==> src/rtl/req_gnt_pkg.sv <==
// Shared defaults and per-requester state record
// for the deadline-driven grant scheduler.
package req_gnt_pkg;

    localparam int N_REQ_DEF    = 4;
    localparam int MIN_WAIT_DEF = 3;
    localparam int WINDOW_DEF   = 8;
    localparam int AGE_W        = $clog2(MIN_WAIT_DEF + WINDOW_DEF + 1);

    typedef struct packed {
        logic             pending;
        logic [AGE_W-1:0] age;
    } req_state_t;

endpackage

==> src/rtl/req_gnt_sched_pick.sv <==
// Oldest-first selector: largest age among eligible
// requesters wins, ties go to the lowest index.
module req_gnt_pick #(
    parameter int N_REQ = 4,
    parameter int AW    = 4,
    parameter int IW    = 2
) (
    input  logic [N_REQ-1:0]    elig,
    input  logic [N_REQ*AW-1:0] ages,
    output logic                valid,
    output logic [IW-1:0]       id
);

    logic [AW-1:0] best;
    logic [AW-1:0] cur;

    always_comb begin
        valid = 1'b0;
        id    = '0;
        best  = '0;
        cur   = '0;
        for (int i = 0; i < N_REQ; i++) begin
            cur = ages[i*AW +: AW];
            // strict compare keeps the lower index on a tie
            if (elig[i] && (!valid || cur > best)) begin
                valid = 1'b1;
                id    = IW'(i);
                best  = cur;
            end
        end
    end

endmodule

==> src/rtl/req_gnt_sched.sv <==
// Grant scheduler: every accepted request gets one gnt
// pulse inside its window, oldest eligible first.
module req_gnt_sched
    import req_gnt_pkg::*;
#(
    parameter int N_REQ    = N_REQ_DEF,
    parameter int MIN_WAIT = MIN_WAIT_DEF,
    parameter int WINDOW   = WINDOW_DEF,
    parameter int AW       = $clog2(MIN_WAIT + WINDOW + 1),
    localparam int IW      = (N_REQ > 1) ? $clog2(N_REQ) : 1
) (
    input  logic             clk,
    input  logic             rst,
    input  logic [N_REQ-1:0] req,
    input  logic             hold,
    output logic [N_REQ-1:0] gnt,
    output logic [IW-1:0]    gnt_id,
    output logic             busy,
    output logic             dup_err,
    output logic             miss,
    output logic [IW-1:0]    miss_id
);

    localparam logic [AGE_W-1:0] AGE_LO = AGE_W'(MIN_WAIT - 1);
    localparam logic [AGE_W-1:0] AGE_HI = AGE_W'(MIN_WAIT + WINDOW - 2);

    req_state_t st_q [N_REQ];
    req_state_t st_d [N_REQ];

    logic [N_REQ-1:0]    elig;
    logic [N_REQ-1:0]    pend;
    logic [N_REQ-1:0]    expire;
    logic [N_REQ-1:0]    gnt_d;
    logic [N_REQ*AW-1:0] ages;
    logic                pick_valid;
    logic [IW-1:0]       pick_id;
    logic [IW-1:0]       miss_id_d;
    logic                do_gnt;

    always_comb begin
        elig = '0;
        pend = '0;
        ages = '0;
        for (int i = 0; i < N_REQ; i++) begin
            pend[i] = st_q[i].pending;
            elig[i] = st_q[i].pending
                   && st_q[i].age >= AGE_LO
                   && st_q[i].age <= AGE_HI;
            ages[i*AW +: AW] = AW'(st_q[i].age);
        end
    end

    req_gnt_pick #(
        .N_REQ (N_REQ),
        .AW    (AW),
        .IW    (IW)
    ) u_pick (
        .elig  (elig),
        .ages  (ages),
        .valid (pick_valid),
        .id    (pick_id)
    );

    always_comb begin
        do_gnt = pick_valid && !hold;
        gnt_d  = '0;
        if (do_gnt) gnt_d[pick_id] = 1'b1;

        expire    = '0;
        miss_id_d = '0;
        // walk downwards so the lowest expiring index is reported
        for (int i = N_REQ - 1; i >= 0; i--) begin
            expire[i] = st_q[i].pending
                     && st_q[i].age == AGE_HI
                     && !gnt_d[i];
            if (expire[i]) miss_id_d = IW'(i);
        end

        for (int i = 0; i < N_REQ; i++) begin
            st_d[i] = st_q[i];
            if (st_q[i].pending) begin
                if (gnt_d[i] || expire[i]) begin
                    st_d[i] = '0;
                end else if (st_q[i].age != AGE_HI) begin
                    st_d[i].age = st_q[i].age + 1'b1;
                end
            end else if (req[i]) begin
                st_d[i].pending = 1'b1;
                st_d[i].age     = '0;
            end
        end
    end

    always_ff @(posedge clk) begin
        if (!rst) begin
            for (int i = 0; i < N_REQ; i++) st_q[i] <= '0;
            gnt     <= '0;
            gnt_id  <= '0;
            busy    <= 1'b0;
            dup_err <= 1'b0;
            miss    <= 1'b0;
            miss_id <= '0;
        end else begin
            for (int i = 0; i < N_REQ; i++) st_q[i] <= st_d[i];
            gnt     <= gnt_d;
            gnt_id  <= do_gnt ? pick_id : '0;
            busy    <= |pend;
            dup_err <= |(req & pend);
            miss    <= |expire;
            miss_id <= miss_id_d;
        end
    end

endmodule

==> config.mk <==
export PLATFORM = ihp-sg13g2
export DESIGN_NAME = req_gnt_sched
export DESIGN_NICKNAME = d
export VERILOG_FILES = /design/src/rtl/req_gnt_pkg.sv /design/src/rtl/req_gnt_sched_pick.sv /design/src/rtl/req_gnt_sched.sv
export SDC_FILE = /design/constraint.sdc
export NUM_CORES = 1
export LEC_CHECK = 0
export ABC_AREA = 1
export ABC_CLOCK_PERIOD_IN_PS = 2200
export BUFFER_PORTS_ARGS = -buffer_cell sg13g2_buf_4
export CORE_AREA = 22 22 103 122
export DETAILED_ROUTE_END_ITERATION = 16
export DIE_AREA = 0 0 125 144
export PLACE_DENSITY_LB_ADDON = 0.3
export SETUP_SLACK_MARGIN = 0.2
export SYNTH_ARGS = -nofsm -noshare
export SYNTH_HDL_FRONTEND = slang
export SYNTH_SLANG_ARGS = --single-unit
==> constraint.sdc <==
create_clock -name clk -period 2.2 [get_ports clk]
set_input_delay 0.44 -clock clk [delete_from_list [all_inputs] [get_ports clk]]
set_output_delay 0.44 -clock clk [all_outputs]
set_load 0.01 [all_outputs]
# Word-level counts from Yosys, hierarchy flattened

Memories as Yosys holds them, arrays and structs flattened.
Cells that the tools add are included.

Shift-type cells: 0
$add $sub $neg: 4
Mux-type cells: 42
Reductions and logical operators: 42
Bitwise gates (word level): 6
Equality and inequality tests: 8
Div/mod/pow operators: 0
Multipliers: 0
Order comparisons: 13

Operators by type and width:

| kind                  | number |
|---|---|
| $mux W5               | 12 |
| $mux W4               | 12 |
| $logic_and A1 B1 Y1   | 21 |
| $add A4 B1 Y4 const B | 4 |
| $eq A4 B4 Y1 const B  | 4 |
| $ge A4 B2 Y1 const B  | 4 |
| $le A4 B4 Y1 const B  | 4 |
| $ne A4 B4 Y1 const B  | 4 |
| $mux W1               | 13 |
| $gt A4 B4 Y1          | 3 |
| $reduce_or A4 Y1      | 3 |
| $logic_not A1 Y1      | 8 |
| $mux W2               | 4 |
| $logic_or A1 B1 Y1    | 7 |
| $and A4 B4 Y4         | 1 |
| $or A1 B1 Y1          | 4 |
| $lt A2 B3 Y1 const B  | 1 |
| $reduce_or A3 Y1      | 1 |
| $demux W1 S2          | 1 |
| $ge A2 B1 Y1 const B  | 1 |
| $reduce_and A2 Y1     | 1 |
| $reduce_or A2 Y1      | 1 |
| $not A1 Y1            | 1 |

Bits of input ports: 7
RAM bits: 20
Bits in registers: 11
ROM bits: 0
Bits in latches: 0
Memories: 1

Memories:

| memory | words | width | rd ports | clocked after memory_dff | write ports | line                | RTL |
|---|---|---|---|---|---|---|---|
| st_q   | 4     | 5     | 4        | 0                        | 4           | req_gnt_sched.sv:27 | `req_state_t st_q [N_REQ];` |

# Longest topological paths before layout

Gate-level depths: netlist (run 1).
An unclocked memory read counts as a cell.

Word-level depth: 28
Gate-level depth with buffers: 31
Mapped depth without buffers: 31

# By module

From an unflattened synthesis (run 1), not the netlist that was laid out.

Cells, all modules: 280
Area, all modules: 3,703.1 µm²

Modules (own cells, without submodules):

| module        | times used | seq. area each (µm²) | area an instance (µm²) | cells an instance |
|---|---|---|---|---|
| req_gnt_sched | 1          | 1,518.7              | 2,888.5                | 191 |
| req_gnt_pick  | 1          | 0.0                  | 814.6                  | 89 |

# Worst setup path before layout (run 1)

OpenSTA, ideal clock, no wires.

Path type: reg2reg
Start: memory st_q[0][1] (netlist bit)
End: register miss
Stages on the path, launching flop included: 31
Clock period less this slack: 2.049 ns
Path buffers: 0
Data arrival time: 1.931 ns
Setup time: 0.118 ns
Path slack: 0.151 ns
Cell sequence: dfrbpq_1 > nor2_2 > nor2b_2 > nor2b_2 > nand2_1 > nor2_1 > nor2_1 > nand2_1 > nand2_1 > nand2_1 > nand2_2 > nand2_2 > inv_1 > nand2_1 > nand2_1 > o21ai_1 > nand2_1 > nand2_2 > nand2_2 > nand2_2 > nand2_1 > nand2_1 > nand2_1 > a21oi_1 > nand2_1 > nand2_2 > nand3_1 > nand3_1 > nand2_1 > nor2_1 > nor2b_1

RTL lines:

| item                 | line                 | RTL |
|---|---|---|
| start, declared      | req_gnt_sched.sv:27  |  |
| end signal, assigned | req_gnt_sched.sv:109 | `miss <= \|expire;` |
| end, declared        | req_gnt_sched.sv:20  | `output logic miss,` |

==> results of run 1 <==
## flip-flops by register name, indices dropped and copies added, names as in the netlist
register,cells
gnt_id,2
st_q,20
miss,1
gnt,4
miss_id,2
busy,1
dup_err,1
## cell type report
cell class,instances,area share
clock inverter,1,0.00121
sequential,31,0.338
multi-input combinational,196,0.399
timing repair buffer,68,0.140
tie,31,0.0500
inverter,35,0.0427
clock buffer,9,0.0290
## cells by family (layout without fill, tap and decap cells)
kind of cell           count (synthesis)  after routing  synth area share
AO/OA/AOI/OAI                         35             35            0.0955
other                                  1             31           0.00213
buffers and inverters                 37            113            0.0603
XOR/XNOR                               5              5            0.0213
flip-flops                            31             31             0.446
AND/OR/NAND/NOR                      156            156             0.374
## critical path: cells and delay by family (launching register included)
family	cells	cell delay, ns
and+or+nand+nor	26	1.70
buffers and inverters	3	0.28
DFF	1	0.19
AOI/OAI and AO/OA	1	0.11
## cells in the final DEF, fill, tap and decap left out
cell	synthesis	layout
buf_1	2	46
nand2_1	57	42
inv_1	35	35
nor2_1	40	33
tiehi	1	31
dfrbpq_1	31	29
nand3_1	28	28
buf_4	0	27
nand2_2	7	22
a21oi_1	24	20
nor2_2	4	11
o21ai_1	9	9
nand2b_1	6	6
xnor2_1	5	5
a21oi_2	0	4
buf_2	0	4
nor2b_2	3	3
nor3_1	6	3
nor3_2	0	3
nor2b_1	2	2
dfrbpq_2	0	2
a22oi_1	1	1
inv_2	0	1
a221oi_1	1	1
nand3b_1	1	1
or2_1	1	1
and2_2	0	1
## worst paths after layout
path	slack (ns)	start	end	depth (start not counted)
worst max-delay path	-0.19	st_q[0][1]	miss_id[1]	30
worst min-delay path	0.35	st_q[3][0]	st_q[3][0]	2
worst max register to register	-0.19	st_q[0][1]	miss_id[1]	30
worst min register to register	0.35	st_q[3][0]	st_q[3][0]	2
## metal layers
metal | vias up | global-route usage | share of wire
Metal4 | 0 | 0 | 0.030
Metal5 | - | 0 | 0
Metal2 | 790 | 0.142 | 0.62
Metal1 | 1050 | - | -
Metal3 | 35 | 0.0659 | 0.35
## power by group through the flow
| stage | Sequential (W) | Combinational [W] | Clock (W) |
|---|---|---|---|
| 2_1_floorplan | 0.000803 | 0.0000610 | 0 |
| 3_3_place_gp | 0.000804 | 0.0000986 | 0 |
| 3_5_place_dp | 0.000804 | 0.0000990 | 0 |
| 4_1_cts | 0.000796 | 0.000101 | 0.000290 |
| 5_1_grt | 0.000797 | 0.000126 | 0.000313 |
| 6_report | 0.000796 | 0.000113 | 0.000276 |
## what timing repair did
action	4_1_cts	5_1_grt
hold buffers	0	0
endpoints found under the hold margin	0	0
resized for setup	9	28
pin swaps	6	11
setup endpoints to repair	29	29
setup buffers	5	8
## through the flow
| step | setup WS [ns] | utilization | TNS [ns] | hold slack (ns) |
|---|---|---|---|---|
| 6_report | -0.192 | 0.568 | -3.16 | 0.349 |
| 4_1_cts | -0.0981 | 0.546 | -1.20 | 0.349 |
| 3_3_place_gp | -0.0595 | 0.521 | -0.296 | 0.326 |
| 3_5_place_dp | -0.121 | 0.521 | -1.52 | 0.339 |
| 5_1_grt | -0.378 | 0.568 | -8.84 | 0.346 |
| 2_1_floorplan | 0.151 | - | 0 | 0.291 |
==> results_dict.tcl, run 1 <==
set metrics [dict create \
    violations "setup timing" \
    cp-start-kind "flop" \
    die-area_sq_um 18000 \
    cp.required_ns 2.30 \
    synthDistinctLibCells 21 \
    grt_max_degree 9 \
    die_x_microns 125 \
    critical_path_class "flop to flop" \
    wl_metal2_mm 3.92 \
    worstPathMaxFanout 6 \
    slew_viol_final 0 \
    num_vias 1875 \
    cts_tree "built" \
    dp_hpwl_mm 5.07 \
    fin_crit_sh 1.09 \
    synthTopCellsByCount "nand2_1 (57), nor2_1 (40), inv_1 (35)" \
    vdd_drop_max_mv 2.22 \
    htree_levels 3 \
    regArea_sq_um 1520 \
    diodes 0 \
    firstDrtPassIters 4 \
    tightest_slew_ns 0.204 \
    max_stage_delay_ns 0.19 \
    syn-cell-area_sq_um 3400 \
    hold_viol 0 \
    clock_latency_ns 0.22 \
    die_y_microns 144 \
    cts_made_buffers 9 \
    num_rows 26 \
    syn_area_per_cell_sq_um 12.8 \
    fmax_mhz 418 \
    p_leak_nw 225 \
    netlist_instances 265 \
    viasPerCell 5.05 \
    place_congestion 0.481 \
    grt_usage 0.0497 \
    areaGrowthSynthToFinish_pct 32.4 \
    synth.most_common_cell "nand2_1" \
    p_sw_frac 0.172 \
    ys_ff_latch 31 \
    dr_wl_metal4_microns 192 \
    yosysWarnings 1 \
    design_area_sq_um 4500 \
    core-area_sq_um 7930 \
    p_seq_frac 0.672 \
    end_kind "flop" \
    grt_pass1_vias 1703 \
    arrival_ns 2.49 \
    drive_gt1_frac 0.210 \
    p_per_area_nw_per_um2 263 \
    synth-main-ff-cell "dfrbpq_1" \
    multi_input_area_sq_um 1800 \
    cpMostUsedCell "nand2_2" \
    drc 0 \
    relSlewSlack 0.919 \
    grt_first_pass_wirelength_mm 9.91 \
    cts.sinks 31 \
    drv_fanout 0 \
    wl_per_cell_microns 17.2 \
    outcome "finished, violations left" \
    fin_cells 371 \
    antenna_left 0 \
    intPower_w 0.000981 \
    grt_setup_unrepaired "yes" \
    antenna_found_initial 0 \
    fillers 487 \
    p_switching_w 0.000204 \
    n_tap_cell 0 \
    port_buffers 17 \
    grt_overflow 0 \
    yosysSeqAreaShare 0.446 \
    clk_pin_slew_worst_paths_ns 0.04 \
    start_util 0.429 \
    first_iter_violations 72 \
    skew_ns 0.00709 \
    netlist_top_cells_area "dfrbpq_1 (45%), nand2_1 (12%), nor2_1 (8.5%), nand3_1 (7.5%), a21oi_1 (6.4%)" \
    io_pins 18 \
    routed_wl_mm 6.37 \
    drv_cap 0 \
    fin_crit_ns 2.39 \
    pwr-share-clk 0.233 \
    total_power_w 0.00118 \
    ctsLongestPathBuffers 2 \
    root_buffer "buf_4" \
    place_area_sq_um 4130 \
    route.metal3.wl_mm 2.26 \
    pwr-share-comb 0.095 \
    setup_ws_ns -0.192 \
    final-setup-viol-count 29 \
    yosys.area.top_type "dfrbpq_1" \
    dp_cells 348 \
    num-nets-final 379 \
    cp_slowest_cell "dfrbpq_2" \
    hold_class "flop to flop" \
    synth_top_area_share 0.446 \
]
Note: power is estimated with default switching activity, not from simulation.
==> run 2, diff against run 1 <==
Settings changed: CELL_PAD_IN_SITES_DETAIL_PLACEMENT set to 2, CELL_PAD_IN_SITES_GLOBAL_PLACEMENT set to 2, CORE_AREA 22 22 103 122 to 22 22 114 135, DIE_AREA 0 0 125 144 to 0 0 136 157, SYNTH_HIERARCHICAL set to 1.
==> run 2 against run 1 <==
  * The run still ends with setup timing unresolved
  * Register-to-register slack lost 0.34 ns
  * Global-route usage grew 1.4 points
  * Setup slack lost 0.34 ns
  * Final cell count grew 8.4%
  * Critical path depth grew 4
  * Sequential cell count is the same
  * Via count grew 15%
  * Design area grew 11%
  * Die area grew 19%
  * Largest power group unchanged
==> results_dict.tcl, run 2 <==
set metrics [dict create \
    outcome "finished, violations left" \
    violations "setup timing" \
    p_leak_nw 326 \
    synth-main-ff-cell "dfrbpq_1" \
    final_cell_mix "buf_1 (59), nand2_2 (40), inv_1 (34)" \
    start_util 0.368 \
    dr_wl_metal4_microns 459 \
    htree_levels 3 \
    p_per_area_nw_per_um2 255 \
    synth-compound-area-share 0.0779 \
    holdCritStartpoint "st_q[1][4]" \
    num-nets-final 404 \
    cp.required_ns 2.31 \
    synthDistinctLibCells 29 \
    synth_comb_area_leader "simple AND/OR/NAND/NOR gates" \
    yosys.area.top_type "dfrbpq_1" \
    drv_cap 0 \
    hold_viol 0 \
    cpMostUsedCell "nand2_2" \
    synth.most_common_cell "nand2_1" \
    slew_viol_final 0 \
    tightest_slew_ns 0.254 \
    synth-simple-area-share 0.393 \
    die-area_sq_um 21400 \
    detailedPlace.worstSlack_ns -0.405 \
    arrival_ns 2.84 \
    drc 0 \
    synth-xor-area-share 0.0314 \
    firstDrtPassIters 4 \
    final_common_cell "buf_1" \
    fin_cells 402 \
    netlist_top_cells_area "dfrbpq_1 (41%), nand2_1 (8.8%), nand3_1 (6.6%), nor2_1 (6.5%), nand2_2 (6.2%)" \
    ctsHoldBuffers 0 \
    num_rows 29 \
    setup_ws_ns -0.529 \
    yosys-mux-area-fraction 0 \
    place_area_sq_um 4490 \
    yosysSeqAreaShare 0.410 \
    yosysWarnings 4 \
    dr.max_layer_used "Metal4" \
    dp_cells 368 \
    drv_fanout 0 \
    ys_ff_latch 31 \
    cts_tree "built" \
    wl_metal2_mm 6.01 \
    grt_setup_unrepaired "yes" \
    diodes 0 \
    num_vias 2155 \
    grt_overflow 0 \
    grt_max_degree 9 \
    r2r-start "st_q[0][1]" \
    synth_top_area_share 0.410 \
    port_buffers 17 \
    synthTopCellsByCount "nand2_1 (45), inv_1 (36), nor2_1 (33)" \
    dp_hpwl_mm 6.89 \
    fillers 708 \
    place_congestion 0.463 \
    root_buffer "buf_4" \
    route.metal3.wl_mm 3.44 \
    regMostFlops "st_q" \
    cp-start-kind "flop" \
    largestRegisters "st_q x20, gnt x4" \
    hold_class "flop to flop" \
    grt_usage 0.0638 \
    syn_area_per_cell_sq_um 13.2 \
    cp_slowest_cell "dfrbpq_2" \
    worstPathMaxFanout 7 \
    routed_wl_mm 9.92 \
    final-setup-viol-count 29 \
    critical_path_class "flop to flop" \
    fmax_mhz 366 \
    clock_latency_ns 0.24 \
    die_x_microns 136 \
    viasPerCell 5.36 \
    grt_pass1_vias 2211 \
    skew_ns 0.0137 \
    clk_pin_slew_worst_paths_ns 0.04 \
    die_y_microns 157 \
    drive_gt1_frac 0.346 \
    grt_first_pass_wirelength_mm 14.6 \
    design_area_sq_um 5010 \
    cp-startpoint "st_q[0][1]" \
    netlist_instances 280 \
    cts.sinks 31 \
    wl_per_cell_microns 24.7 \
    cts_made_buffers 9 \
    fin_crit_sh 1.24 \
    core-area_sq_um 10100 \
    syn-cell-area_sq_um 3700 \
    first_iter_violations 129 \
    fin_util 0.499 \
    ctsLongestPathBuffers 2 \
    antenna_left 0 \
    fin_crit_ns 2.73 \
    hold_ws_ns 0.371 \
    max_stage_delay_ns 0.19 \
    areaGrowthSynthToFinish_pct 35.3 \
    antenna_found_initial 0 \
    io_pins 18 \
    vdd_drop_max_mv 2.27 \
    end_kind "flop" \
    n_tap_cell 0 \
    largest_reg_flops 20 \
    relSlewSlack 0.899 \
]
run 2: changes by cell type after synthesis, moves of 3 or more:
| cell | delta |
|---|---|
| a21oi_2 | +3 |
| a21oi_1 | -9 |
| nor3_2 | +3 |
| inv_2 | +5 |
| nor3_1 | +3 |
| xnor2_1 | +3 |
| nand2_2 | +14 |
| nand2_1 | -12 |
| nor2_1 | -7 |
run 2: final timing paths:
| path | cells after the start | slack [ns] | end |
|---|---|---|---|
| min | 3 | 0.37 | st_q[1][4] |
| min reg2reg | 3 | 0.37 | st_q[1][4] |
| max | 34 | -0.53 | gnt[2] |
| max reg2reg | 34 | -0.53 | gnt[2] |
run 2: power by group:
part	switching [W]	internal, W
registers	0.0000123	0.000785
clock network	0.000158	0.000182
logic	0.0000877	0.0000517
run 2: metrics by stage:
| step | TNS [ns] | total power [W] |
|---|---|---|
| after floorplan | -0.160 | 0.000876 |
| after global placement | -3.50 | 0.000917 |
| after detailed placement | -8.31 | 0.000922 |
| after CTS | -8.15 | 0.00127 |
| after global routing | -18.95 | 0.00133 |
| final | -12.29 | 0.00128 |
run 2: logic make-up after synthesis:
family          after synthesis
xor+xnor                      8
other cells                   1
buf+inv                      46
flops                        31
simple gates                165
compound gates               29
run 2: cell type report:
| class | count | area, sq um | share of cell area |
|---|---|---|---|
| clock inverter | 1 | 5.44 | 0.00109 |
| multi-input combinational | 202 | 2100 | 0.419 |
| inverter | 43 | 259 | 0.0518 |
| timing repair buffer | 79 | 728 | 0.145 |
| clock buffer | 15 | 174 | 0.0348 |
| sequential | 31 | 1520 | 0.304 |
| tie | 31 | 225 | 0.0449 |
run 2: worst max-delay path, delay by kind of cell, from the launching register on:
kind	cells	cell delay, ns
XOR/XNOR	1	0.08
buffers and inverters	8	0.64
flip-flops	1	0.19
AND/OR/NAND/NOR	25	1.71
run 2: layer usage:
layer   vias up  GRT usage
Metal5        -          0
Metal4        0          0
Metal3       50     0.0801
Metal2      987      0.189
Metal1     1118          -
run 2: what timing repair did:
item                       4_1_cts  5_1_grt
gates resized for setup         25       26
setup endpoints to repair       29       29
setup buffers                   10        8
pin swaps                       20       22
==> run 3, diff against run 2 <==
Settings changed: SKIP_CTS_REPAIR_TIMING set to 1.
==> run 3 against run 2 <==
  * Final cell count down 2.7%
  * Clock skew fell by 0.0011 ns
  * Sequential power hardly changed
  * The run still ends with setup timing unresolved
  * Clock power is essentially flat
  * Largest power group unchanged
  * Register-to-register slack better by 0.09 ns
  * Global-route usage is 0.32 points lower
  * Critical path depth decreased by 3
  * Design area down 2.3%
  * Routed wire length decreased by 6.9%
  * Largest cell class unchanged
  * Utilization shrank 1.1 points
  * Clock-buffer cell count unchanged
  * Combinational power down 5%
==> results_dict.tcl, run 3 (synthesis results as in run 2) <==
set metrics [dict create \
    grt_pass1_vias 2151 \
    max_stage_delay_ns 0.19 \
    hold_viol 0 \
    r2r-start "st_q[0][2]" \
    grt_overflow 0 \
    vdd_drop_max_mv 2.72 \
    cp.required_ns 2.33 \
    port_buffers 17 \
    slew_viol_final 0 \
    viasPerCell 5.24 \
    reg2reg_setup_slack_ns -0.44 \
    cp-startpoint "st_q[0][2]" \
    critical_path_class "flop to flop" \
    grt_usage 0.0606 \
    die_x_microns 136 \
    setup_tns_ns -10.37 \
    arrival_ns 2.76 \
    path_buf_inv 4 \
    start_util 0.368 \
    regArea_sq_um 1520 \
    crit_cells 31 \
    r2r_cells 31 \
    htree_levels 3 \
    tightest_slew_ns 0.250 \
    antenna_left 0 \
    cts_tree "built" \
    place_area_sq_um 4490 \
    final_common_cell "buf_1" \
    skew_ns 0.0126 \
    num-nets-final 393 \
    hold_class "flop to flop" \
    routed_wl_mm 9.23 \
    final_cell_mix "buf_1 (50), nand2_2 (37), inv_1 (34)" \
    worstPathMaxFanout 7 \
    cp_slowest_cell "dfrbpq_2" \
    p_per_area_nw_per_um2 259 \
    wl_per_cell_microns 23.6 \
    cpMostUsedCell "nand2_2" \
    end_kind "flop" \
    violations "setup timing" \
    p_leak_nw 329 \
    first_iter_violations 94 \
    drc 0 \
    hold_ws_ns 0.362 \
    crit_path_end "st_q[2][1]" \
    design_area_sq_um 4900 \
    num_rows 29 \
    hold-path-cell-count 3 \
    multi_input_area_sq_um 2060 \
    io_pins 18 \
    diodes 0 \
    drv_cap 0 \
    drive_gt1_frac 0.330 \
    antenna_found_initial 0 \
    ctsLongestPathBuffers 2 \
    relSlewSlack 0.900 \
    root_buffer "buf_4" \
    fin_crit_ns 2.64 \
    num_vias 2047 \
    reg2reg_to "st_q[2][1]" \
    setup_ws_ns -0.437 \
    grt_first_pass_wirelength_mm 14.0 \
    die-area_sq_um 21400 \
    core-area_sq_um 10100 \
    regMostFlops "st_q" \
    clock_latency_ns 0.24 \
    grt_setup_unrepaired "yes" \
    fmax_mhz 379 \
    firstDrtPassIters 4 \
    cts.sinks 31 \
    areaGrowthSynthToFinish_pct 32.2 \
    crit_family "simple AND/OR/NAND/NOR gates" \
    fillers 727 \
    cts_made_buffers 9 \
    grt_max_degree 9 \
    outcome "finished, violations left" \
    fin_crit_sh 1.20 \
    die_y_microns 157 \
    clk_pin_slew_worst_paths_ns 0.05 \
    n_tap_cell 0 \
    largestRegisters "st_q x20, gnt x4" \
    place_congestion 0.463 \
    cp-start-kind "flop" \
    drv_fanout 0 \
    dp_hpwl_mm 6.89 \
    largest_reg_flops 20 \
    total_power_w 0.00127 \
    fin_util 0.487 \
    final-setup-viol-count 29 \
]
## run 3: through the flow
stage / setup WS (ns) / instances
6_report: -0.437 / 391
3_3_place_gp: -0.196 / 368
4_1_cts: -0.459 / 384
5_1_grt: -0.681 / 391
3_5_place_dp: -0.405 / 368
2_1_floorplan: -0.0211 / 310
## run 3: final cells by class
type	count	share of cell area
clock inverters	1	0.00111
clock buffers	15	0.0356
repair buffers	68	0.132
flip-flops and latches	31	0.311
tie cells	31	0.0459
multi-input cells	202	0.421
inverters	43	0.0537
## run 3: tightest hold or removal path, delay by kind of cell (launching register included)
kind	cells	cell delay, ns
AND/OR/NAND/NOR	1	0.04
AO/OA/AOI/OAI	1	0.05
flip-flops	1	0.18
buffers and inverters	1	0.05
## run 3: how the worst min path moves through the flow
stage	startpoint	to	slack, ns
after floorplan	st_q[3][0]	st_q[3][0]	0.30
after global routing	rst	st_q[2][3]	0.38
after detailed placement	st_q[1][4]	st_q[1][4]	0.35
after global placement	st_q[3][0]	st_q[3][0]	0.35
after CTS	st_q[1][4]	st_q[1][4]	0.37
final	st_q[1][4]	st_q[1][4]	0.36
## run 3: metal layers
| layer | wire length, microns | share of wire | GRT usage |
|---|---|---|---|
| Metal4 | 144 | 0.016 | 0 |
| Metal3 | 3370 | 0.36 | 0.0798 |
| Metal5 | 0 | 0 | 0 |
| Metal2 | 5720 | 0.62 | 0.174 |
## run 3: power by group
group	internal (W)	switching [W]	total (W)
sequential	0.000785	0.0000117	0.000796
combinational	0.0000492	0.0000840	0.000133
clock	0.000181	0.000158	0.000340
total	0.00102	0.000254	0.00127
